File: config.mk
export PLATFORM = asap7
export DESIGN_NAME = pipe_skid_reg
export DESIGN_NICKNAME = d
export VERILOG_FILES = /design/src/rtl/pipe_pkg.sv /design/src/rtl/pipe_skid_reg_en_reg.sv /design/src/rtl/pipe_skid_reg.sv
export SDC_FILE = /design/constraint.sdc
export NUM_CORES = 1
export LEC_CHECK = 0
export ABC_AREA = 1
export BUFFER_PORTS_ARGS = -buffer_cell BUFx4_ASAP7_75t_R
export CORE_UTILIZATION = 62
export CORNER = WC
export CTS_CLUSTER_DIAMETER = 8
export DETAILED_ROUTE_END_ITERATION = 10
export PLACE_DENSITY = 0.88
export RECOVER_POWER = 50
export SYNTH_ARGS = -nofsm -noshare
export SYNTH_HDL_FRONTEND = slang
export SYNTH_HIERARCHICAL = 1
export SYNTH_MINIMUM_KEEP_SIZE = 0
export SYNTH_SLANG_ARGS = --single-unit
File: constraint.sdc
# times in ps, capacitances in fF
create_clock -name clk -period 760 [get_ports clk]
set_input_delay 38 -clock clk [delete_from_list [all_inputs] [get_ports clk]]
set_output_delay 38 -clock clk [all_outputs]
set_load 0.5 [all_outputs]
File: src/rtl/pipe_pkg.sv
// pipe_pkg: shared constants for the elastic pipeline stage.
//   - State encodings for the skid-buffer controller (EMPTY/BUSY/FULL).
//   - Default payload width.
//   - count_of(): occupancy decode of a state value (illegal encoding -> 0).
package pipe_pkg;

  localparam int unsigned DEF_WIDTH = 32;

  localparam logic [1:0] ST_EMPTY = 2'b00;
  localparam logic [1:0] ST_BUSY  = 2'b01;
  localparam logic [1:0] ST_FULL  = 2'b10;

  // Occupancy implied by a state; the unused encoding reports empty.
  function automatic logic [1:0] count_of(input logic [1:0] st);
    logic [1:0] c;
    case (st)
      ST_EMPTY: c = 2'd0;
      ST_BUSY:  c = 2'd1;
      ST_FULL:  c = 2'd2;
      default:  c = 2'd0;
    endcase
    return c;
  endfunction

endpackage

File: src/rtl/pipe_skid_reg_en_reg.sv
// en_reg: load-enable data register with asynchronous active-low clear.
//   clk    in   rising-edge clock
//   rst_n  in   async active-low clear (contents -> 0)
//   en     in   load d at the next edge when high, otherwise hold
//   d      in   WIDTH  next value
//   q      out  WIDTH  registered value
module en_reg
  import pipe_pkg::*;
#(
  parameter int unsigned WIDTH = DEF_WIDTH
) (
  input  logic             clk,
  input  logic             rst_n,
  input  logic             en,
  input  logic [WIDTH-1:0] d,
  output logic [WIDTH-1:0] q
);

  logic [WIDTH-1:0] data_d;
  logic [WIDTH-1:0] data_q;

  // Next value: load when enabled, otherwise recirculate.
  always_comb begin
    data_d = data_q;
    if (en) begin
      data_d = d;
    end else begin
      data_d = data_q;
    end
  end

  // Storage flop, cleared asynchronously.
  always_ff @(posedge clk or negedge rst_n) begin
    if (!rst_n) begin
      data_q <= {WIDTH{1'b0}};
    end else begin
      data_q <= data_d;
    end
  end

  assign q = data_q;

endmodule

File: src/rtl/pipe_skid_reg.sv
// pipe_skid_reg: elastic pipeline stage with a 2-entry skid buffer.
//   1-cycle latency, full throughput; in_ready depends only on the state
//   register so downstream stalls never form a combinational ready path.
//   clk        in   rising-edge clock
//   rst_n      in   async active-low reset
//   flush      in   synchronous discard of all held entries (wins over transfers)
//   in_valid   in   upstream data present
//   in_data    in   WIDTH upstream payload
//   in_ready   out  stage can accept (low only when FULL)
//   out_valid  out  out_data holds a valid head entry
//   out_data   out  WIDTH head payload (registered)
//   out_ready  in   downstream accepts this cycle
//   count      out  2 occupancy 0..2
module pipe_skid_reg
  import pipe_pkg::*;
#(
  parameter int unsigned WIDTH = DEF_WIDTH
) (
  input  logic             clk,
  input  logic             rst_n,
  input  logic             flush,
  input  logic             in_valid,
  input  logic [WIDTH-1:0] in_data,
  output logic             in_ready,
  output logic             out_valid,
  output logic [WIDTH-1:0] out_data,
  input  logic             out_ready,
  output logic [1:0]       count
);

  logic [1:0]       state_d;
  logic [1:0]       state_q;
  logic             load_out_s;
  logic             load_skid_s;
  logic             out_sel_skid_s;
  logic [WIDTH-1:0] out_nxt_s;
  logic [WIDTH-1:0] skid_data_s;

  // Next-state and data-path enables. in_valid is ignored when FULL because
  // in_ready is low there; flush suppresses every load and empties the stage.
  always_comb begin
    state_d        = state_q;
    load_out_s     = 1'b0;
    load_skid_s    = 1'b0;
    out_sel_skid_s = 1'b0;
    if (flush) begin
      state_d = ST_EMPTY;
    end else begin
      case (state_q)
        ST_EMPTY: begin
          if (in_valid) begin
            load_out_s = 1'b1;
            state_d    = ST_BUSY;
          end else begin
            state_d    = ST_EMPTY;
          end
        end
        ST_BUSY: begin
          if (in_valid && out_ready) begin
            load_out_s  = 1'b1;
            state_d     = ST_BUSY;
          end else if (in_valid) begin
            // Head is stalled: park the new beat behind it.
            load_skid_s = 1'b1;
            state_d     = ST_FULL;
          end else if (out_ready) begin
            state_d     = ST_EMPTY;
          end else begin
            state_d     = ST_BUSY;
          end
        end
        ST_FULL: begin
          if (out_ready) begin
            // Head leaves; the skid entry is promoted, preserving order.
            load_out_s     = 1'b1;
            out_sel_skid_s = 1'b1;
            state_d        = ST_BUSY;
          end else begin
            state_d        = ST_FULL;
          end
        end
        default: begin
          // Unused encoding: recover to EMPTY without moving data.
          state_d = ST_EMPTY;
        end
      endcase
    end
  end

  // Head register source: new input beat, or promoted skid entry.
  always_comb begin
    if (out_sel_skid_s) begin
      out_nxt_s = skid_data_s;
    end else begin
      out_nxt_s = in_data;
    end
  end

  // State register.
  always_ff @(posedge clk or negedge rst_n) begin
    if (!rst_n) begin
      state_q <= ST_EMPTY;
    end else begin
      state_q <= state_d;
    end
  end

  // Handshake outputs decoded purely from the state register.
  always_comb begin
    case (state_q)
      ST_EMPTY: begin
        in_ready  = 1'b1;
        out_valid = 1'b0;
      end
      ST_BUSY: begin
        in_ready  = 1'b1;
        out_valid = 1'b1;
      end
      ST_FULL: begin
        in_ready  = 1'b0;
        out_valid = 1'b1;
      end
      default: begin
        in_ready  = 1'b0;
        out_valid = 1'b0;
      end
    endcase
    count = count_of(state_q);
  end

  en_reg #(.WIDTH(WIDTH)) u_out_reg (
    .clk   (clk),
    .rst_n (rst_n),
    .en    (load_out_s),
    .d     (out_nxt_s),
    .q     (out_data)
  );

  en_reg #(.WIDTH(WIDTH)) u_skid_reg (
    .clk   (clk),
    .rst_n (rst_n),
    .en    (load_skid_s),
    .d     (in_data),
    .q     (skid_data_s)
  );

endmodule

File: asap7_excerpts/config.mk
# Some lines of asap7/config.mk
# The design's config.mk overrides what is set with ?=.
export DONT_USE_CELLS          = *x1p*_ASAP7* *xp*_ASAP7*
export DONT_USE_CELLS          += SDF* ICG*
export IO_PLACER_H             ?= M4
export IO_PLACER_V             ?= M5
export MIN_ROUTING_LAYER       ?= M2
export MIN_CLK_ROUTING_LAYER   ?= M4
export MAX_ROUTING_LAYER       ?= M7
File: asap7_excerpts/tech.lef
# Some lines of asap7/lef/asap7_tech_1x_201209.lef
LAYER M1
  TYPE ROUTING ;
  DIRECTION VERTICAL ;
  PITCH 0.036 ;
  WIDTH 0.018 ;
END M1
LAYER M2
  TYPE ROUTING ;
  DIRECTION HORIZONTAL ;
  WIDTH 0.018 ;
  PITCH 0.045 0.036 ;
END M2
LAYER M3
  TYPE ROUTING ;
  DIRECTION VERTICAL ;
  PITCH 0.036 ;
  WIDTH 0.018 ;
END M3
LAYER M4
  TYPE ROUTING ;
  DIRECTION HORIZONTAL ;
  PITCH 0.048 ;
  WIDTH 0.024 ;
END M4
LAYER M5
  TYPE ROUTING ;
  DIRECTION VERTICAL ;
  PITCH 0.048 ;
  WIDTH 0.024 ;
END M5
LAYER M6
  TYPE ROUTING ;
  DIRECTION HORIZONTAL ;
  PITCH 0.064 ;
  WIDTH 0.032 ;
END M6
LAYER M7
  TYPE ROUTING ;
  DIRECTION VERTICAL ;
  PITCH 0.064 ;
  WIDTH 0.032 ;
  TYPE ROUTING ;
  DIRECTION VERTICAL ;
END M7
# Some lines of asap7/lef/asap7sc7p5t_28_R_1x_220121a.lef
SITE asap7sc7p5t
  CLASS CORE ;
  SIZE 0.054 BY 0.270 ;
END asap7sc7p5t
File: asap7_excerpts/setRC.tcl
# Some lines of asap7/setRC.tcl
# kohm/um and fF/um, for estimates until the routed wires are extracted.
set_layer_rc -layer M2 -resistance 4.62311E-02 -capacitance 1.84542E-01
set_layer_rc -layer M3 -resistance 3.63251E-02 -capacitance 1.53955E-01
set_layer_rc -layer M4 -resistance 2.03083E-02 -capacitance 1.89434E-01
set_layer_rc -layer M5 -resistance 1.93005E-02 -capacitance 1.71593E-01
set_layer_rc -layer M6 -resistance 1.18619E-02 -capacitance 1.76146E-01
set_layer_rc -layer M7 -resistance 1.25311E-02 -capacitance 1.47030E-01
set_wire_rc -signal -resistance 3.23151E-02 -capacitance 1.73323E-01
set_wire_rc -clock -resistance 5.13971E-02 -capacitance 1.44549E-01
File: asap7_excerpts/cells.lib
/* An excerpt, not the whole library; the values are those that the flow read. Cells: for some kinds
   of gate, the type with the most total area after synthesis of run 1. Some cells of the worst
   setup path after layout of run 1 are included. Delay tables are given for some arcs of that path.
   Further tables are examples, with their first few index points only. All files have the units and
   conditions of the first. Other cells, attributes and tables are omitted. */
/* asap7/lib/NLDM/asap7sc7p5t_INVBUF_RVT_SS_nldm_220122.lib.gz */
library (asap7sc7p5t_INVBUF_RVT_SS_nldm_211120) {
  delay_model : table_lookup;
  capacitive_load_unit (1,ff);
  leakage_power_unit : "1pW";
  time_unit : "1ps";
  voltage_unit : "1V";
  nom_temperature : 100;
  nom_voltage : 0.63;
  operating_conditions (PVT_0P63V_100C) {
    process : 1;
    temperature : 100;
    voltage : 0.63;
  }
  lu_table_template (delay_template_7x7_x1) {
    variable_1 : input_net_transition;
    variable_2 : total_output_net_capacitance;
  }
  cell (BUFx2_ASAP7_75t_R) {
    area : 0.0729;
    pin (Y) {
      direction : output;
      function : "A";
      max_capacitance : 92.16;
      timing () {
        related_pin : "A";
        timing_sense : positive_unate;
        timing_type : combinational;
        cell_fall (delay_template_7x7_x1) {
          index_1 ("5, 10, 20, 40, 80, 160, 320");
          index_2 ("1.44, 2.88, 5.76, 11.52, 23.04, 46.08, 92.16");
          values ( \
            "27.6902, 32.3373, 40.2369, 54.6986, 82.7959, 138.678, 250.223", \
            "29.3422, 33.9744, 41.8852, 56.3616, 84.4575, 140.361, 251.908", \
            "32.9584, 37.607, 45.5072, 60.0092, 88.1342, 144.035, 255.588", \
            "39.9892, 44.6455, 52.5143, 66.8659, 94.9252, 150.788, 262.339", \
            "51.0861, 56.051, 64.2226, 78.8034, 106.827, 162.144, 273.686", \
            "65.5947, 71.0918, 79.6918, 94.6481, 122.853, 178.479, 288.892", \
            "84.2326, 90.3932, 99.7744, 115.247, 143.56, 199.475, 310.949" \
          );
        }
      }
    }
    pin (A) {
      direction : input;
      capacitance : 0.5065;
    }
  }
  cell (INVx1_ASAP7_75t_R) {
    area : 0.04374;
    leakage_power () {
      value : 707.158;
    }
    pin (Y) {
      direction : output;
      function : "!A";
      max_capacitance : 46.08;
    }
    pin (A) {
      direction : input;
      capacitance : 0.578766;
    }
  }
}
/* asap7/lib/NLDM/asap7sc7p5t_OA_RVT_SS_nldm_211120.lib.gz */
library (asap7sc7p5t_OA_RVT_SS_nldm_211120) {
  cell (OAI21x1_ASAP7_75t_R) {
    area : 0.11664;
    leakage_power () {
      value : 1909.21;
    }
    pin (Y) {
      direction : output;
      function : "(!A1 * !A2) + (!B)";
      max_capacitance : 46.08;
    }
    pin (A1) {
      direction : input;
      capacitance : 1.02824;
    }
    pin (A2) {
      direction : input;
      capacitance : 0.874367;
    }
    pin (B) {
      direction : input;
      capacitance : 1.16756;
    }
  }
}
/* asap7/lib/NLDM/asap7sc7p5t_SEQ_RVT_SS_nldm_220123.lib */
library (asap7sc7p5t_SEQ_RVT_SS_nldm_220123) {
  power_lut_template (passive_power_template_7x1) {
    variable_1 : input_transition_time;
  }
  cell (DFFASRHQNx1_ASAP7_75t_R) {
    area : 0.37908;
    leakage_power () {
      value : 4004.39;
    }
    pin (QN) {
      direction : output;
      function : "IQN";
      max_capacitance : 46.08;
    }
    pin (CLK) {
      direction : input;
      capacitance : 0.433982;
      internal_power () {
        when : "(!D * !RESETN * !SETN * !QN)";
        rise_power (passive_power_template_7x1) {
          index_1 ("5, 10");
          values ( \
            "0.212268, 0.210696" \
          );
        }
      }
    }
    pin (D) {
      direction : input;
      capacitance : 0.527811;
    }
    pin (RESETN) {
      direction : input;
      capacitance : 0.704025;
    }
    pin (SETN) {
      direction : input;
      capacitance : 1.02641;
    }
    ff (IQN,IQNN) {
      clear : "!SETN";
      clocked_on : "CLK";
      next_state : "!D";
      preset : "!RESETN";
    }
  }
}
/* asap7/lib/NLDM/asap7sc7p5t_SIMPLE_RVT_SS_nldm_211120.lib.gz */
library (asap7sc7p5t_SIMPLE_RVT_SS_nldm_211120) {
  lu_table_template (delay_template_7x7_x1) {
    variable_1 : input_net_transition;
    variable_2 : total_output_net_capacitance;
  }
  cell (NAND2x1_ASAP7_75t_R) {
    area : 0.08748;
    leakage_power () {
      value : 1019.9;
    }
    pin (Y) {
      direction : output;
      function : "(!A) + (!B)";
      max_capacitance : 46.08;
    }
    pin (A) {
      direction : input;
      capacitance : 0.924899;
    }
    pin (B) {
      direction : input;
      capacitance : 0.924444;
    }
  }
  cell (NOR2x1_ASAP7_75t_R) {
    area : 0.08748;
    pin (Y) {
      direction : output;
      function : "(!A * !B)";
      max_capacitance : 46.08;
      timing () {
        related_pin : "B";
        timing_sense : negative_unate;
        timing_type : combinational;
        cell_fall (delay_template_7x7_x1) {
          index_1 ("5, 10, 20, 40, 80, 160, 320");
          index_2 ("0.72, 1.44, 2.88, 5.76, 11.52, 23.04, 46.08");
          values ( \
            "10.1934, 13.9223, 20.9734, 34.9962, 62.8774, 118.555, 229.875", \
            "11.8605, 15.5936, 22.746, 36.7519, 64.6009, 120.45, 231.687", \
            "15.4593, 19.281, 26.4083, 40.5106, 68.3756, 124.102, 235.211", \
            "20.5977, 25.8017, 33.9297, 48.0459, 75.9674, 131.651, 242.712", \
            "27.8939, 35.2207, 46.3748, 63.4005, 91.3216, 146.939, 257.706", \
            "38.4387, 48.4326, 64.1508, 87.6635, 122.453, 178.686, 287.481", \
            "53.7454, 67.3051, 89.0294, 120.683, 169.392, 239.551, 352.34" \
          );
        }
      }
    }
    pin (A) {
      direction : input;
      capacitance : 0.940205;
    }
    pin (B) {
      direction : input;
      capacitance : 0.955654;
    }
  }
}
# Cells and area after synthesis of run 1, for the excerpt's cell types
synth_cell_usage:
  columns: ["cell_type", "n", "area_um2"]
  rows:
  - ["DFFASRHQNx1", 66, 25.019]
  - ["OAI21x1", 129, 15.047]
  - ["NAND2x1", 67, 5.861]
  - ["INVx1", 97, 4.243]
  - ["NOR2x1", 4, 0.350]
  - ["BUFx2", 3, 0.219]
  - ["other types (13)", 37, 5.642]
  - ["all cells", 403, 56.381]

# Cell delays on the worst setup path of the routed design of run 1
# Extracted parasitics: loads include the wires, and delays are computed at the effective capacitance, not at the whole load.
layout_launch:
  kind: "reg-to-reg"
  launch_clk_at_ps: 92.1
layout_arcs:
  columns: ["cell_type", "pins", "edges", "input_wire_delay_ps", "in_slew_ps", "fanout", "load_cap_fF", "cell_delay_ps", "t_out_ps"]
  rows:
  - ["DFFASRHQNx1", "CLK->QN", "rise->fall", 0.0, 46.9, 3, 1.95, 109.0, 201.1]
  - ["INVx1", "A->Y", "fall->rise", 0.2, 51.0, 3, 4.35, 50.1, 251.3]
  - ["NOR2x1", "B->Y", "rise->fall", 0.2, 73.3, 5, 5.08, 56.6, 308.2]
  - ["NAND2x1", "B->Y", "fall->rise", 0.4, 74.6, 2, 2.07, 43.5, 352.1]
  - ["NOR2x1", "B->Y", "rise->fall", 0.2, 50.9, 2, 1.08, 25.4, 377.8]
  - ["BUFx2", "A->Y", "fall->fall", 0.0, 25.5, 32, 31.58, 104.2, 482.0]
  - ["NAND2x1", "A->Y", "fall->rise", 11.7, 183.7, 1, 1.69, 66.2, 559.9]
  - ["OAI21x1", "B->Y", "rise->fall", 0.3, 73.4, 1, 0.97, 28.7, 588.9]
layout_capture:
  arrival_time_ps: 589.1
  t_required_ps: 843.4
  setup_slack_ps: 254.3

==> impl_metrics.xml, run 1 <==
<?xml version="1.0" encoding="UTF-8"?>
<metrics>
  <group name="run_status">
    <metric name="result_of_the_run" unit="">finished, violations left</metric>
    <metric name="violations_in_the_final_reports" unit="">slew limit</metric>
  </group>
  <group name="setup_path">
    <metric name="cp_max_fo" unit="">32</metric>
    <metric name="r2r_start" unit="">state_q[1]</metric>
    <metric name="worstSetupPathType" unit="">register to register</metric>
    <metric name="worstSetupEndpointType" unit="">register</metric>
    <metric name="worst_ep_arrival_time" unit="ps">589</metric>
    <metric name="crit_start" unit="">state_q[1]</metric>
    <metric name="crit_path_start_kind" unit="">register</metric>
    <metric name="worst-endpoint-required" unit="ps">843</metric>
  </group>
  <group name="timing">
    <metric name="hold_viol_final" unit="">0</metric>
    <metric name="worstMarginPinSlew" unit="ps">442.0</metric>
    <metric name="achievable-frequency" unit="MHz">1978</metric>
    <metric name="rsz_0062_raised_after_global_routing" unit="">false</metric>
    <metric name="final_min_period_over_clock_period" unit="">0.6653</metric>
    <metric name="tns" unit="ps">0</metric>
    <metric name="setup_viol_count_final" unit="">0</metric>
    <metric name="timing_max_transition_violations_final" unit="">67</metric>
    <metric name="fin_worst_skew" unit="ps">8.744</metric>
    <metric name="final.min_clock_period" unit="ps">505.7</metric>
    <metric name="timing.max_slew.rel_slack" unit="">-0.3814</metric>
  </group>
  <group name="logic_synthesis">
    <metric name="part_of_the_yosys_area_used_for_sequential_elements" unit="">0.4438</metric>
    <metric name="synth_cells" unit="">403</metric>
    <metric name="postSynthAreaPerCell" unit="um^2">0.1399</metric>
    <metric name="netlist-cell-type-count" unit="">19</metric>
    <metric name="yosys_register_bits" unit="">66</metric>
    <metric name="post_synthesis_cell_area" unit="um^2">56.38</metric>
    <metric name="synth_warnings" unit="">34</metric>
  </group>
  <group name="cells_and_area">
    <metric name="area.growth.synth_to_final" unit="%">24.80</metric>
    <metric name="instances_no_fill" unit="">661</metric>
    <metric name="antenna_cells_inserted" unit="">0</metric>
    <metric name="final_nets" unit="">623</metric>
    <metric name="final_cell_mix" unit="">OAI21x1_ASAP7_75t_R, INVx1_ASAP7_75t_R, BUFx2_ASAP7_75t_R, BUFx4_ASAP7_75t_R, NAND2x1_ASAP7_75t_R</metric>
    <metric name="final_layout_size_suffix_gt1_frac" unit="">0.2640</metric>
    <metric name="number_of_filler_cells_placed_in_the_layout" unit="">425</metric>
    <metric name="final_common_cell" unit="">OAI21x1_ASAP7_75t_R</metric>
  </group>
  <group name="power">
    <metric name="p_leak" unit="nW">644.4</metric>
    <metric name="power.clock.fraction" unit="">0.234</metric>
    <metric name="switching_share" unit="">0.3189</metric>
    <metric name="power_density" unit="nW/um^2">3473</metric>
    <metric name="sequentialPowerShare" unit="">0.473</metric>
    <metric name="p_int" unit="W">0.0001658</metric>
    <metric name="comb_power_share" unit="">0.293</metric>
    <metric name="power_switching" unit="W">0.00007791</metric>
    <metric name="vdd_drop_max" unit="mV">1.057</metric>
  </group>
  <group name="placed_design">
    <metric name="dpl.cell_count" unit="">588</metric>
    <metric name="place.gp.congestion" unit="">0.5338</metric>
    <metric name="port_buffers" unit="">72</metric>
    <metric name="hpwlAfterDp" unit="um">634.7</metric>
  </group>
  <group name="route">
    <metric name="average_wire_length_per_cell_after_detail_routing" unit="um">1.493</metric>
    <metric name="detail_route.drc_violations" unit="">0</metric>
    <metric name="drt-total-wl" unit="um">987</metric>
    <metric name="drt_first_pass_iters" unit="">3</metric>
    <metric name="drt-initial-drc-count" unit="">50</metric>
    <metric name="postRouteAntennaNets" unit="">0</metric>
    <metric name="vias" unit="">3805</metric>
    <metric name="viasPerCell" unit="">5.756</metric>
  </group>
  <group name="global_route">
    <metric name="grt_overflow" unit="">0</metric>
    <metric name="grt_max_degree" unit="">67</metric>
    <metric name="vias_in_the_first_global_route" unit="">3515</metric>
    <metric name="grt_usage" unit="">0.09071</metric>
    <metric name="grt_pass1_wl" unit="um">1597</metric>
  </group>
  <group name="floorplan">
    <metric name="top_level_ports" unit="">73</metric>
    <metric name="die_area" unit="um^2">133.1</metric>
    <metric name="die_w" unit="um">11.54</metric>
    <metric name="design.core.area" unit="um^2">89.81</metric>
    <metric name="chipHeight" unit="um">11.54</metric>
    <metric name="rows" unit="">35</metric>
    <metric name="start_util" unit="">0.6278</metric>
  </group>
  <group name="worst_hold_path">
    <metric name="hold_path_startpoint" unit="">in_data[24]</metric>
    <metric name="hold_path_class" unit="">input port to register</metric>
  </group>
  <group name="clock_tree">
    <metric name="post_cts.resized_instances" unit="">0</metric>
    <metric name="cts.htree.levels" unit="">3</metric>
    <metric name="cts-buffers-inserted" unit="">9</metric>
    <metric name="post_cts.repair.setup_buffers" unit="">0</metric>
    <metric name="cts.root.buffer_cell" unit="">BUFx2_ASAP7_75t_R</metric>
    <metric name="clkSinkCount" unit="">66</metric>
    <metric name="cts_buffer_depth" unit="">2</metric>
    <metric name="cts_tree" unit="">done</metric>
    <metric name="clkLatencyLatePin" unit="ps">94</metric>
    <metric name="cts-hold-fix-buffers" unit="">35</metric>
    <metric name="clkSlewWorstSetupHoldPaths" unit="ps">47</metric>
  </group>
  <group name="flow_run">
    <metric name="maxCapViolations" unit="">0</metric>
  </group>
</metrics>
power by group through the flow:
stage / Sequential (W) / Combinational, W / Clock, W
2_1_floorplan: 0.000115 / 0.0000459 / 0
3_3_place_gp: 0.000117 / 0.0000665 / 0
3_5_place_dp: 0.000117 / 0.0000677 / 0
4_1_cts: 0.000115 / 0.0000702 / 0.0000573
5_1_grt: 0.000117 / 0.0000762 / 0.0000605
6_report: 0.000116 / 0.0000716 / 0.0000572
layer usage:
layer / vias to the layer above / wire length, um / track usage
M7: - / 0 / 0
M6: 0 / 0 / 0
M5: 0 / 43 / 0.03376
M4: 43 / 84 / 0.03229
M3: 232 / 496 / 0.1783
M2: 2011 / 362 / 0.2029
M1: 1519 / - / -
registers in the layout, summed over array words and instances, names as in the netlist:
signal / cells
u_skid_reg/q: 32
u_out_reg/q: 32
state_q: 2
worst paths after layout:
check | depth (start not counted) | slack, ps | endpoint
worst min register to register | 1 | 80 | u_out_reg/q[7]
max in group asynchronous | 2 | 603 | u_out_reg/q[31]
worst min-delay path | 4 | 7 | u_skid_reg/q[24]
min in group asynchronous | 2 | 60 | u_out_reg/q[6]
worst max register to register | 7 | 254 | u_skid_reg/q[13]
worst max-delay path | 7 | 254 | u_skid_reg/q[13]
final cells by class:
type | count | area (um^2) | share of cell area
Clock buffer | 16 | 1.735 | 0.02466
Tie cell | 66 | 2.887 | 0.04103
Inverter | 100 | 4.403 | 0.06258
Timing Repair Buffer | 133 | 11.81 | 0.1678
Tap cell | 70 | 2.041 | 0.02901
Sequential cell | 66 | 25.02 | 0.3556
Multi-Input combinational cell | 210 | 22.47 | 0.3193
cell families (layout without fill, tap and decap cells):
kind of cell           Yosys count  in the layout  share of synthesized area
other                            3             66                   0.002327
DFF                             66             66                     0.4438
AOI/OAI and AO/OA              132            132                     0.2731
buffers and inverters          124            249                     0.1554
and+or+nand+nor                 78             78                     0.1254
worst max-delay path, cell delays in order (launching register included):
cell and delay [ps]:
DFFASRHQNx1_ASAP7_75t_R 109, INVx1_ASAP7_75t_R 50, NOR2x1_ASAP7_75t_R 57, NAND2x1_ASAP7_75t_R 44
NOR2x1_ASAP7_75t_R 25, BUFx2_ASAP7_75t_R 104, NAND2x1_ASAP7_75t_R 66, OAI21x1_ASAP7_75t_R 29
synthesized netlist by cell type:
cell type / count / area [um^2]
BUFx6f_ASAP7_75t_R: 6 / 0.8748
OR2x2_ASAP7_75t_R: 1 / 0.08748
NAND2x1_ASAP7_75t_R: 67 / 5.861
BUFx12f_ASAP7_75t_R: 11 / 2.887
NAND2x2_ASAP7_75t_R: 2 / 0.2916
INVx2_ASAP7_75t_R: 2 / 0.1166
AND3x1_ASAP7_75t_R: 1 / 0.08748
OAI21x1_ASAP7_75t_R: 129 / 15.05
INVx1_ASAP7_75t_R: 97 / 4.243
NOR2x2_ASAP7_75t_R: 1 / 0.1458
DFFASRHQNx1_ASAP7_75t_R: 66 / 25.02
NOR2x1_ASAP7_75t_R: 4 / 0.3499
BUFx3_ASAP7_75t_R: 4 / 0.3499
AOI21x1_ASAP7_75t_R: 3 / 0.3499
BUFx2_ASAP7_75t_R: 3 / 0.2187
TIEHIx1_ASAP7_75t_R: 3 / 0.1312
INVx3_ASAP7_75t_R: 1 / 0.07290
NAND3x1_ASAP7_75t_R: 1 / 0.1604
AND2x2_ASAP7_75t_R: 1 / 0.08748
through the flow:
step	power [W]	hold slack (ps)	util	worst slack, ps	instance area (um^2)
2_1_floorplan	0.0001612	9.752	-	390.5	59.14
3_3_place_gp	0.0001834	81.04	0.7185	303.3	64.53
3_5_place_dp	0.0001852	81.93	0.7185	291.1	64.53
4_1_cts	0.0002429	0.3540	0.7662	283.9	68.82
5_1_grt	0.0002538	0.5039	0.7834	240.5	70.36
6_report	0.0002443	6.904	0.7834	254.3	70.36
No activity file was read; power rests on OpenSTA's default activity.
==> run 2: changes to the inputs <==
Settings changed: ABC_AREA 1 to 0, CORE_UTILIZATION 62 to 56, PLACE_DENSITY 0.88 to 0.81.
Clock period 760 ps to 480 ps, I/O delays scaled along.
==> run 2 against run 1 <==
  * The run still ends with slew limit unresolved
  * Combinational power rose by 76%
  * Sequential share of layout area rose by 1.6 points
  * Synthesized cell count fell by 9.7%
  * Critical path depth fell by 3
  * Hold slack improved by 9.9 ps
  * Sequential power rose by 50%
  * Synthesized area fell by 9.6%
  * Register-to-register slack got worse by 200 ps
  * Global-route usage barely moved
  * First-iteration DRC count rose by 68%
  * Critical path type unchanged
==> impl_metrics.xml, run 2 <==
<?xml version="1.0" encoding="UTF-8"?>
<metrics>
  <group name="logic_synthesis">
    <metric name="yosys_most_used_dff" unit="">DFFASRHQNx1_ASAP7_75t_R</metric>
    <metric name="synth_area_leaders" unit="">DFFASRHQNx1_ASAP7_75t_R, AO21x2_ASAP7_75t_R, NOR2x1_ASAP7_75t_R</metric>
    <metric name="post_synthesis_cell_area" unit="um^2">50.94</metric>
    <metric name="ys_top_cells_by_count" unit="">AO21x2_ASAP7_75t_R, INVx1_ASAP7_75t_R, DFFASRHQNx1_ASAP7_75t_R</metric>
    <metric name="synth_largest_area_cell" unit="">DFFASRHQNx1_ASAP7_75t_R</metric>
    <metric name="cell_with_the_most_instances_after_synthesis" unit="">AO21x2_ASAP7_75t_R</metric>
    <metric name="synth_warnings" unit="">34</metric>
    <metric name="part_of_the_yosys_area_used_for_sequential_elements" unit="">0.4911</metric>
    <metric name="postSynthAreaPerCell" unit="um^2">0.1400</metric>
    <metric name="synth-async-reset-ratio" unit="">1.000</metric>
    <metric name="yosys_register_bits" unit="">66</metric>
    <metric name="netlist-cell-type-count" unit="">18</metric>
    <metric name="synth_cells" unit="">364</metric>
    <metric name="synth_top_area_share" unit="">0.4911</metric>
  </group>
  <group name="cells_and_area">
    <metric name="final_cell_mix" unit="">AO21x2_ASAP7_75t_R, BUFx2_ASAP7_75t_R, BUFx4_ASAP7_75t_R, INVx1_ASAP7_75t_R</metric>
    <metric name="final_layout_size_suffix_gt1_frac" unit="">0.5122</metric>
    <metric name="stdcell_area" unit="um^2">67.24</metric>
    <metric name="instances_no_fill" unit="">642</metric>
    <metric name="antenna_cells_inserted" unit="">0</metric>
    <metric name="number_of_filler_cells_placed_in_the_layout" unit="">492</metric>
    <metric name="area.growth.synth_to_final" unit="%">32.00</metric>
    <metric name="final_common_cell" unit="">AO21x2_ASAP7_75t_R</metric>
    <metric name="final_nets" unit="">606</metric>
  </group>
  <group name="power">
    <metric name="p_int" unit="W">0.0002721</metric>
    <metric name="power_density" unit="nW/um^2">5690</metric>
    <metric name="vdd_drop_max" unit="mV">2.010</metric>
    <metric name="comb_power_share" unit="">0.329</metric>
    <metric name="p_leak" unit="nW">659.9</metric>
    <metric name="power.clock.fraction" unit="">0.216</metric>
    <metric name="sequentialPowerShare" unit="">0.455</metric>
    <metric name="power_switching" unit="W">0.0001099</metric>
    <metric name="switching_share" unit="">0.2872</metric>
  </group>
  <group name="global_route">
    <metric name="grt_overflow" unit="">0</metric>
    <metric name="grt_pass1_wl" unit="um">1596</metric>
    <metric name="grt_usage" unit="">0.09047</metric>
    <metric name="grt_max_degree" unit="">55</metric>
    <metric name="vias_in_the_first_global_route" unit="">3664</metric>
  </group>
  <group name="placed_design">
    <metric name="port_buffers" unit="">72</metric>
    <metric name="hpwlAfterDp" unit="um">578.9</metric>
    <metric name="place.gp.congestion" unit="">0.5353</metric>
    <metric name="postPlaceCellArea" unit="um^2">60.46</metric>
    <metric name="dpl_worst_slack" unit="ps">66.98</metric>
    <metric name="dpl.cell_count" unit="">555</metric>
  </group>
  <group name="route">
    <metric name="average_wire_length_per_cell_after_detail_routing" unit="um">1.450</metric>
    <metric name="drt_first_pass_iters" unit="">3</metric>
    <metric name="viasPerCell" unit="">5.757</metric>
    <metric name="vias" unit="">3696</metric>
    <metric name="detail_route.drc_violations" unit="">0</metric>
    <metric name="wl_m3" unit="um">466</metric>
    <metric name="drt-initial-drc-count" unit="">84</metric>
    <metric name="drt-total-wl" unit="um">931</metric>
    <metric name="postRouteAntennaNets" unit="">0</metric>
    <metric name="wl_m4" unit="um">78</metric>
    <metric name="highest_routing_layer_actually_used" unit="">M5</metric>
    <metric name="m2_length" unit="um">341</metric>
  </group>
  <group name="timing">
    <metric name="timing.max_slew.rel_slack" unit="">-0.1315</metric>
    <metric name="final_min_period_over_clock_period" unit="">0.8789</metric>
    <metric name="hold_viol_final" unit="">0</metric>
    <metric name="final.min_clock_period" unit="ps">421.9</metric>
    <metric name="achievable-frequency" unit="MHz">2370</metric>
    <metric name="worstMarginPinSlew" unit="ps">362.1</metric>
    <metric name="postLayoutSetupSlackWorst" unit="ps">58.11</metric>
    <metric name="tns" unit="ps">0</metric>
    <metric name="setup_viol_count_final" unit="">0</metric>
    <metric name="fin_worst_skew" unit="ps">7.163</metric>
    <metric name="rsz_0062_raised_after_global_routing" unit="">false</metric>
    <metric name="timing_max_transition_violations_final" unit="">55</metric>
  </group>
  <group name="floorplan">
    <metric name="rows" unit="">35</metric>
    <metric name="die_area" unit="um^2">133.1</metric>
    <metric name="top_level_ports" unit="">73</metric>
    <metric name="die_w" unit="um">11.54</metric>
    <metric name="design.core.area" unit="um^2">89.81</metric>
    <metric name="chipHeight" unit="um">11.54</metric>
    <metric name="start_util" unit="">0.5672</metric>
  </group>
  <group name="clock_tree">
    <metric name="clkLatencyLatePin" unit="ps">92</metric>
    <metric name="cts_buffer_depth" unit="">2</metric>
    <metric name="post_cts.resized_instances" unit="">0</metric>
    <metric name="post_cts.repair.setup_buffers" unit="">0</metric>
    <metric name="cts_tree" unit="">done</metric>
    <metric name="cts.htree.levels" unit="">3</metric>
    <metric name="clkSlewWorstSetupHoldPaths" unit="ps">49</metric>
    <metric name="cts-buffers-inserted" unit="">9</metric>
    <metric name="cts.root.buffer_cell" unit="">BUFx2_ASAP7_75t_R</metric>
    <metric name="clkSinkCount" unit="">66</metric>
  </group>
  <group name="setup_path">
    <metric name="cp_max_fo" unit="">32</metric>
    <metric name="worst_ep_arrival_time" unit="ps">510</metric>
    <metric name="worst-endpoint-required" unit="ps">568</metric>
    <metric name="worstSetupPathType" unit="">register to register</metric>
    <metric name="worstSetupEndpointType" unit="">register</metric>
    <metric name="crit_path_start_kind" unit="">register</metric>
  </group>
  <group name="run_status">
    <metric name="result_of_the_run" unit="">finished, violations left</metric>
    <metric name="violations_in_the_final_reports" unit="">slew limit</metric>
  </group>
  <group name="flow_run">
    <metric name="maxCapViolations" unit="">0</metric>
  </group>
  <group name="worst_hold_path">
    <metric name="hold_path_class" unit="">input port to register</metric>
  </group>
</metrics>
[run 2: changes by cell type after synthesis, moves of 11 or more]
| cell | previous run | this run |
|---|---|---|
| AND2x2_ASAP7_75t_R | 1 | 35 |
| AO21x2_ASAP7_75t_R | 0 | 86 |
| NAND2x1_ASAP7_75t_R | 67 | 0 |
| AO21x1_ASAP7_75t_R | 0 | 11 |
| OAI21x1_ASAP7_75t_R | 129 | 0 |
| NOR2x1_ASAP7_75t_R | 4 | 65 |
| INVx1_ASAP7_75t_R | 97 | 67 |
[run 2: power by group through the flow]
stage	sequential, W	combinational, W	clock, W
floorplan	0.000174	0.0000856	0
global placement	0.000176	0.000116	0
detailed placement	0.000177	0.000117	0
CTS	0.000174	0.000126	0.0000830
global route	0.000176	0.000133	0.0000867
finish	0.000174	0.000126	0.0000826
[run 2: layer usage]
metal	vias to the layer above	global-route usage
M1	1454	-
M2	1996	0.1914
M3	200	0.1868
M4	46	0.03438
M5	0	0.03159
M6	0	0
M7	-	0
[run 2: timing repair]
item                                    in CTS  in global routing
endpoints found under the setup margin       0                  0
hold buffers                                73                  0
hold endpoints to repair                   100                  0
[run 2: logic make-up after synthesis]
group,after synthesis,synth area share
other,3,0.002576
buffers and inverters,88,0.1231
AOI/OAI and AO/OA,101,0.1995
and+or+nand+nor,106,0.1837
DFF,66,0.4911
[run 2: per-stage QoR]
stage / hold WS (ps) / util / power [W]
floorplan: -4.248 / - / 0.0002598
global placement: 72.74 / 0.6732 / 0.0002919
detailed placement: 72.42 / 0.6732 / 0.0002940
CTS: 9.145 / 0.7490 / 0.0003826
global route: 9.992 / 0.7487 / 0.0003955
finish: 16.78 / 0.7487 / 0.0003826
[run 2: path summary, 6_finish.rpt]
check / slack (ps) / cells past startpoint / end / from
setup reg to reg: 58 / 4 / u_out_reg/q[18] / state_q[1]
setup / recovery: 58 / 4 / u_out_reg/q[18] / state_q[1]
hold reg to reg: 114 / 2 / u_skid_reg/q[29] / u_skid_reg/q[29]
max in group asynchronous: 241 / 4 / u_out_reg/q[25] / rst_n
min in group asynchronous: 51 / 3 / u_out_reg/q[4] / rst_n
hold / removal: 17 / 4 / u_skid_reg/q[1] / in_data[1]
[run 2: worst max-delay path, stage by stage (launching register included)]
cell,delay [ps]
DFFASRHQNx1_ASAP7_75t_R,132
OR4x2_ASAP7_75t_R,146
AND2x2_ASAP7_75t_R,61
AO21x2_ASAP7_75t_R,38
AO21x2_ASAP7_75t_R,36
[run 2: area by class of cell]
cell class                 instances  area [um^2]  share of cell area
tie                               66        2.887             0.04293
timing repair buffer             151        13.30              0.1977
clock buffer                      13        1.414             0.02103
sequential                        66        25.02              0.3721
inverter                          68        2.989             0.04445
clock inverter                     1      0.07290            0.001084
tap                               70        2.041             0.03036
multi-input combinational        207        19.52              0.2903
==> run 3: changes to the inputs <==
Settings changed: CORE_UTILIZATION 56 to 30, PLACE_DENSITY 0.81 to 0.5.
==> run 3 against run 2 <==
  * Sequential power hardly changed
  * Largest power group unchanged
  * First-iteration DRC count is 32% lower
  * Non-clock buffer count is 2 lower
  * Worst setup slack worse by 6.5 ps
  * Maximum frequency is 1.5% lower
  * Clock power is 13% higher
  * Wire length is 6.2% higher
  * The flow still finishes with violations (slew limit)
==> impl_metrics.xml, run 3 (same netlist as run 2, synthesis figures left out) <==
<?xml version="1.0" encoding="UTF-8"?>
<metrics>
  <group name="run_status">
    <metric name="result_of_the_run" unit="">finished, violations left</metric>
    <metric name="violations_in_the_final_reports" unit="">slew limit</metric>
  </group>
  <group name="floorplan">
    <metric name="chipHeight" unit="um">15.03</metric>
    <metric name="top_level_ports" unit="">73</metric>
    <metric name="die_area" unit="um^2">225.9</metric>
    <metric name="start_util" unit="">0.3098</metric>
    <metric name="die_w" unit="um">15.03</metric>
    <metric name="design.core.area" unit="um^2">164.5</metric>
    <metric name="rows" unit="">47</metric>
  </group>
  <group name="route">
    <metric name="average_wire_length_per_cell_after_detail_routing" unit="um">1.487</metric>
    <metric name="postRouteAntennaNets" unit="">0</metric>
    <metric name="drt-initial-drc-count" unit="">57</metric>
    <metric name="m2_length" unit="um">432</metric>
    <metric name="detail_route.drc_violations" unit="">0</metric>
    <metric name="drt-total-wl" unit="um">989</metric>
    <metric name="vias" unit="">3616</metric>
    <metric name="wl_m3" unit="um">441</metric>
    <metric name="viasPerCell" unit="">5.438</metric>
    <metric name="wl_m4" unit="um">67</metric>
    <metric name="drt_first_pass_iters" unit="">2</metric>
  </group>
  <group name="global_route">
    <metric name="groute.layer.m2.usage" unit="">0.1298</metric>
    <metric name="gr-usage-m4" unit="">0.02401</metric>
    <metric name="grt_pass1_wl" unit="um">1642</metric>
    <metric name="vias_in_the_first_global_route" unit="">3477</metric>
    <metric name="groute.layer.m3.usage" unit="">0.1014</metric>
    <metric name="grt-busiest-layer" unit="">M2</metric>
    <metric name="grt_max_degree" unit="">67</metric>
    <metric name="grt_usage" unit="">0.05672</metric>
    <metric name="grt_overflow" unit="">0</metric>
  </group>
  <group name="placed_design">
    <metric name="postPlaceCellArea" unit="um^2">61.35</metric>
    <metric name="place.gp.congestion" unit="">0.5180</metric>
    <metric name="port_buffers" unit="">72</metric>
    <metric name="hpwlAfterDp" unit="um">652.8</metric>
  </group>
  <group name="timing">
    <metric name="worstMarginPinSlew" unit="ps">480.4</metric>
    <metric name="achievable-frequency" unit="MHz">2335</metric>
    <metric name="tns" unit="ps">0</metric>
    <metric name="timing_max_transition_violations_final" unit="">67</metric>
    <metric name="hold_viol_final" unit="">0</metric>
    <metric name="final.min_clock_period" unit="ps">428.3</metric>
    <metric name="fin_worst_skew" unit="ps">5.478</metric>
    <metric name="final_min_period_over_clock_period" unit="">0.8924</metric>
    <metric name="rsz_0062_raised_after_global_routing" unit="">false</metric>
    <metric name="setup_viol_count_final" unit="">0</metric>
    <metric name="timing.max_slew.rel_slack" unit="">-0.5012</metric>
  </group>
  <group name="power">
    <metric name="power.clock.fraction" unit="">0.238</metric>
    <metric name="comb_power_share" unit="">0.318</metric>
    <metric name="switching_share" unit="">0.2805</metric>
    <metric name="power_density" unit="nW/um^2">5774</metric>
    <metric name="p_leak" unit="nW">662.6</metric>
    <metric name="power_switching" unit="W">0.0001103</metric>
    <metric name="vdd_drop_max" unit="mV">1.154</metric>
    <metric name="p_int" unit="W">0.0002821</metric>
    <metric name="totalPowerFinal" unit="W">0.0003930</metric>
    <metric name="sequentialPowerShare" unit="">0.444</metric>
  </group>
  <group name="clock_tree">
    <metric name="cts_buffer_depth" unit="">2</metric>
    <metric name="post_cts.repair.setup_buffers" unit="">0</metric>
    <metric name="clkSlewWorstSetupHoldPaths" unit="ps">30</metric>
    <metric name="cts_tree" unit="">done</metric>
    <metric name="cts-buffers-inserted" unit="">9</metric>
    <metric name="clkLatencyLatePin" unit="ps">91</metric>
    <metric name="cts.root.buffer_cell" unit="">BUFx4_ASAP7_75t_R</metric>
    <metric name="clkSinkCount" unit="">66</metric>
    <metric name="cts.htree.levels" unit="">3</metric>
  </group>
  <group name="setup_path">
    <metric name="cpMaxStageDelayCell" unit="">DFFASRHQNx1_ASAP7_75t_R</metric>
    <metric name="worst-endpoint-required" unit="ps">542</metric>
    <metric name="worstSetupPathType" unit="">register to register</metric>
    <metric name="critPathTopFamily" unit="">compound AO/OA/AOI/OAI gates</metric>
    <metric name="critical_path.cell_chain" unit="">AND2x2 -&gt; OA21x2 -&gt; OA21x2 -&gt; BUFx6f -&gt; NOR2x1 -&gt; AO21x2</metric>
    <metric name="worstSetupEndpointType" unit="">register</metric>
    <metric name="crit_path_start_kind" unit="">register</metric>
    <metric name="cp_max_fo" unit="">20</metric>
    <metric name="cp_common_cell" unit="">OA21x2_ASAP7_75t_R</metric>
    <metric name="cpPeakStageDelay" unit="ps">126</metric>
    <metric name="cp_num_buf_inv" unit="">1</metric>
    <metric name="worst_ep_arrival_time" unit="ps">490</metric>
  </group>
  <group name="cells_and_area">
    <metric name="post-route-util" unit="">0.4139</metric>
    <metric name="area.growth.synth_to_final" unit="%">33.63</metric>
    <metric name="final_layout_size_suffix_gt1_frac" unit="">0.5114</metric>
    <metric name="final_common_cell" unit="">AO21x2_ASAP7_75t_R</metric>
    <metric name="final_nets" unit="">604</metric>
    <metric name="final_cell_mix" unit="">AO21x2_ASAP7_75t_R, BUFx4_ASAP7_75t_R, BUFx2_ASAP7_75t_R, INVx1_ASAP7_75t_R</metric>
    <metric name="antenna_cells_inserted" unit="">0</metric>
    <metric name="stdcell_area" unit="um^2">68.07</metric>
  </group>
  <group name="worst_hold_path">
    <metric name="hold_path_class" unit="">input port to register</metric>
  </group>
  <group name="flow_run">
    <metric name="maxCapViolations" unit="">0</metric>
  </group>
</metrics>
-- run 3: cell count changes in the layout (fill, tap and decap cells not counted), sizes merged --
cell / before / now
BUF: 164 / 163
-- run 3: per-stage QoR --
stage                     instances  hold slack, ps  worst slack (ps)
after CTS                       652        0.009825             50.97
after global routing            665           12.57             35.28
after detailed placement        581           72.60             56.32
after global placement          581           72.81             62.89
after floorplan                 427          -4.248             101.6
final                           665           17.91             51.66
-- run 3: repair_timing --
item / 4_1_cts / 5_1_grt
gates resized for setup: 0 / 0
endpoints found under the hold margin: 100 / 13
hold buffers: 56 / 13
setup endpoints to repair: 0 / 0
-- run 3: final timing paths --
path	from	to	slack (ps)	depth (start not counted)
min in group asynchronous	rst_n	u_skid_reg/q[17]	59	2
hold / removal	in_valid	state_q[0]	18	4
setup reg to reg	state_q[1]	u_out_reg/q[18]	52	6
hold reg to reg	u_out_reg/q[1]	u_out_reg/q[1]	114	2
setup / recovery	state_q[1]	u_out_reg/q[18]	52	6
max in group asynchronous	rst_n	u_skid_reg/q[20]	318	2
-- run 3: area by class of cell --
class | count | area (um^2)
Clock buffer | 14 | 1.648
Clock inverter | 1 | 0.07290
Fill cell | 880 | 96.39
Inverter | 68 | 2.989
Multi-Input combinational cell | 207 | 19.52
Sequential cell | 66 | 25.02
Tap cell | 94 | 2.741
Tie cell | 66 | 2.887
Timing Repair Buffer | 149 | 13.19
-- run 3: per-layer routing --
layer	share of wire	vias up
M1	-	1451
M2	0.44	1971
M3	0.45	142
M4	0.068	52
M5	0.049	0
M6	0	0
M7	0	-
-- run 3: power by group through the flow --
stage                     Sequential [W]  Combinational [W]   Clock, W
after floorplan                 0.000174          0.0000856          0
after global placement          0.000177           0.000118          0
after detailed placement        0.000177           0.000118          0
after CTS                       0.000175           0.000125  0.0000958
after global routing            0.000177           0.000133  0.0000998
final                           0.000174           0.000125  0.0000935
-- run 3: tightest hold or removal path, cell delays in order --
cell and delay, ps:
BUFx4_ASAP7_75t_R 30, INVx1_ASAP7_75t_R 11, AO32x1_ASAP7_75t_R 34, OA21x2_ASAP7_75t_R 35
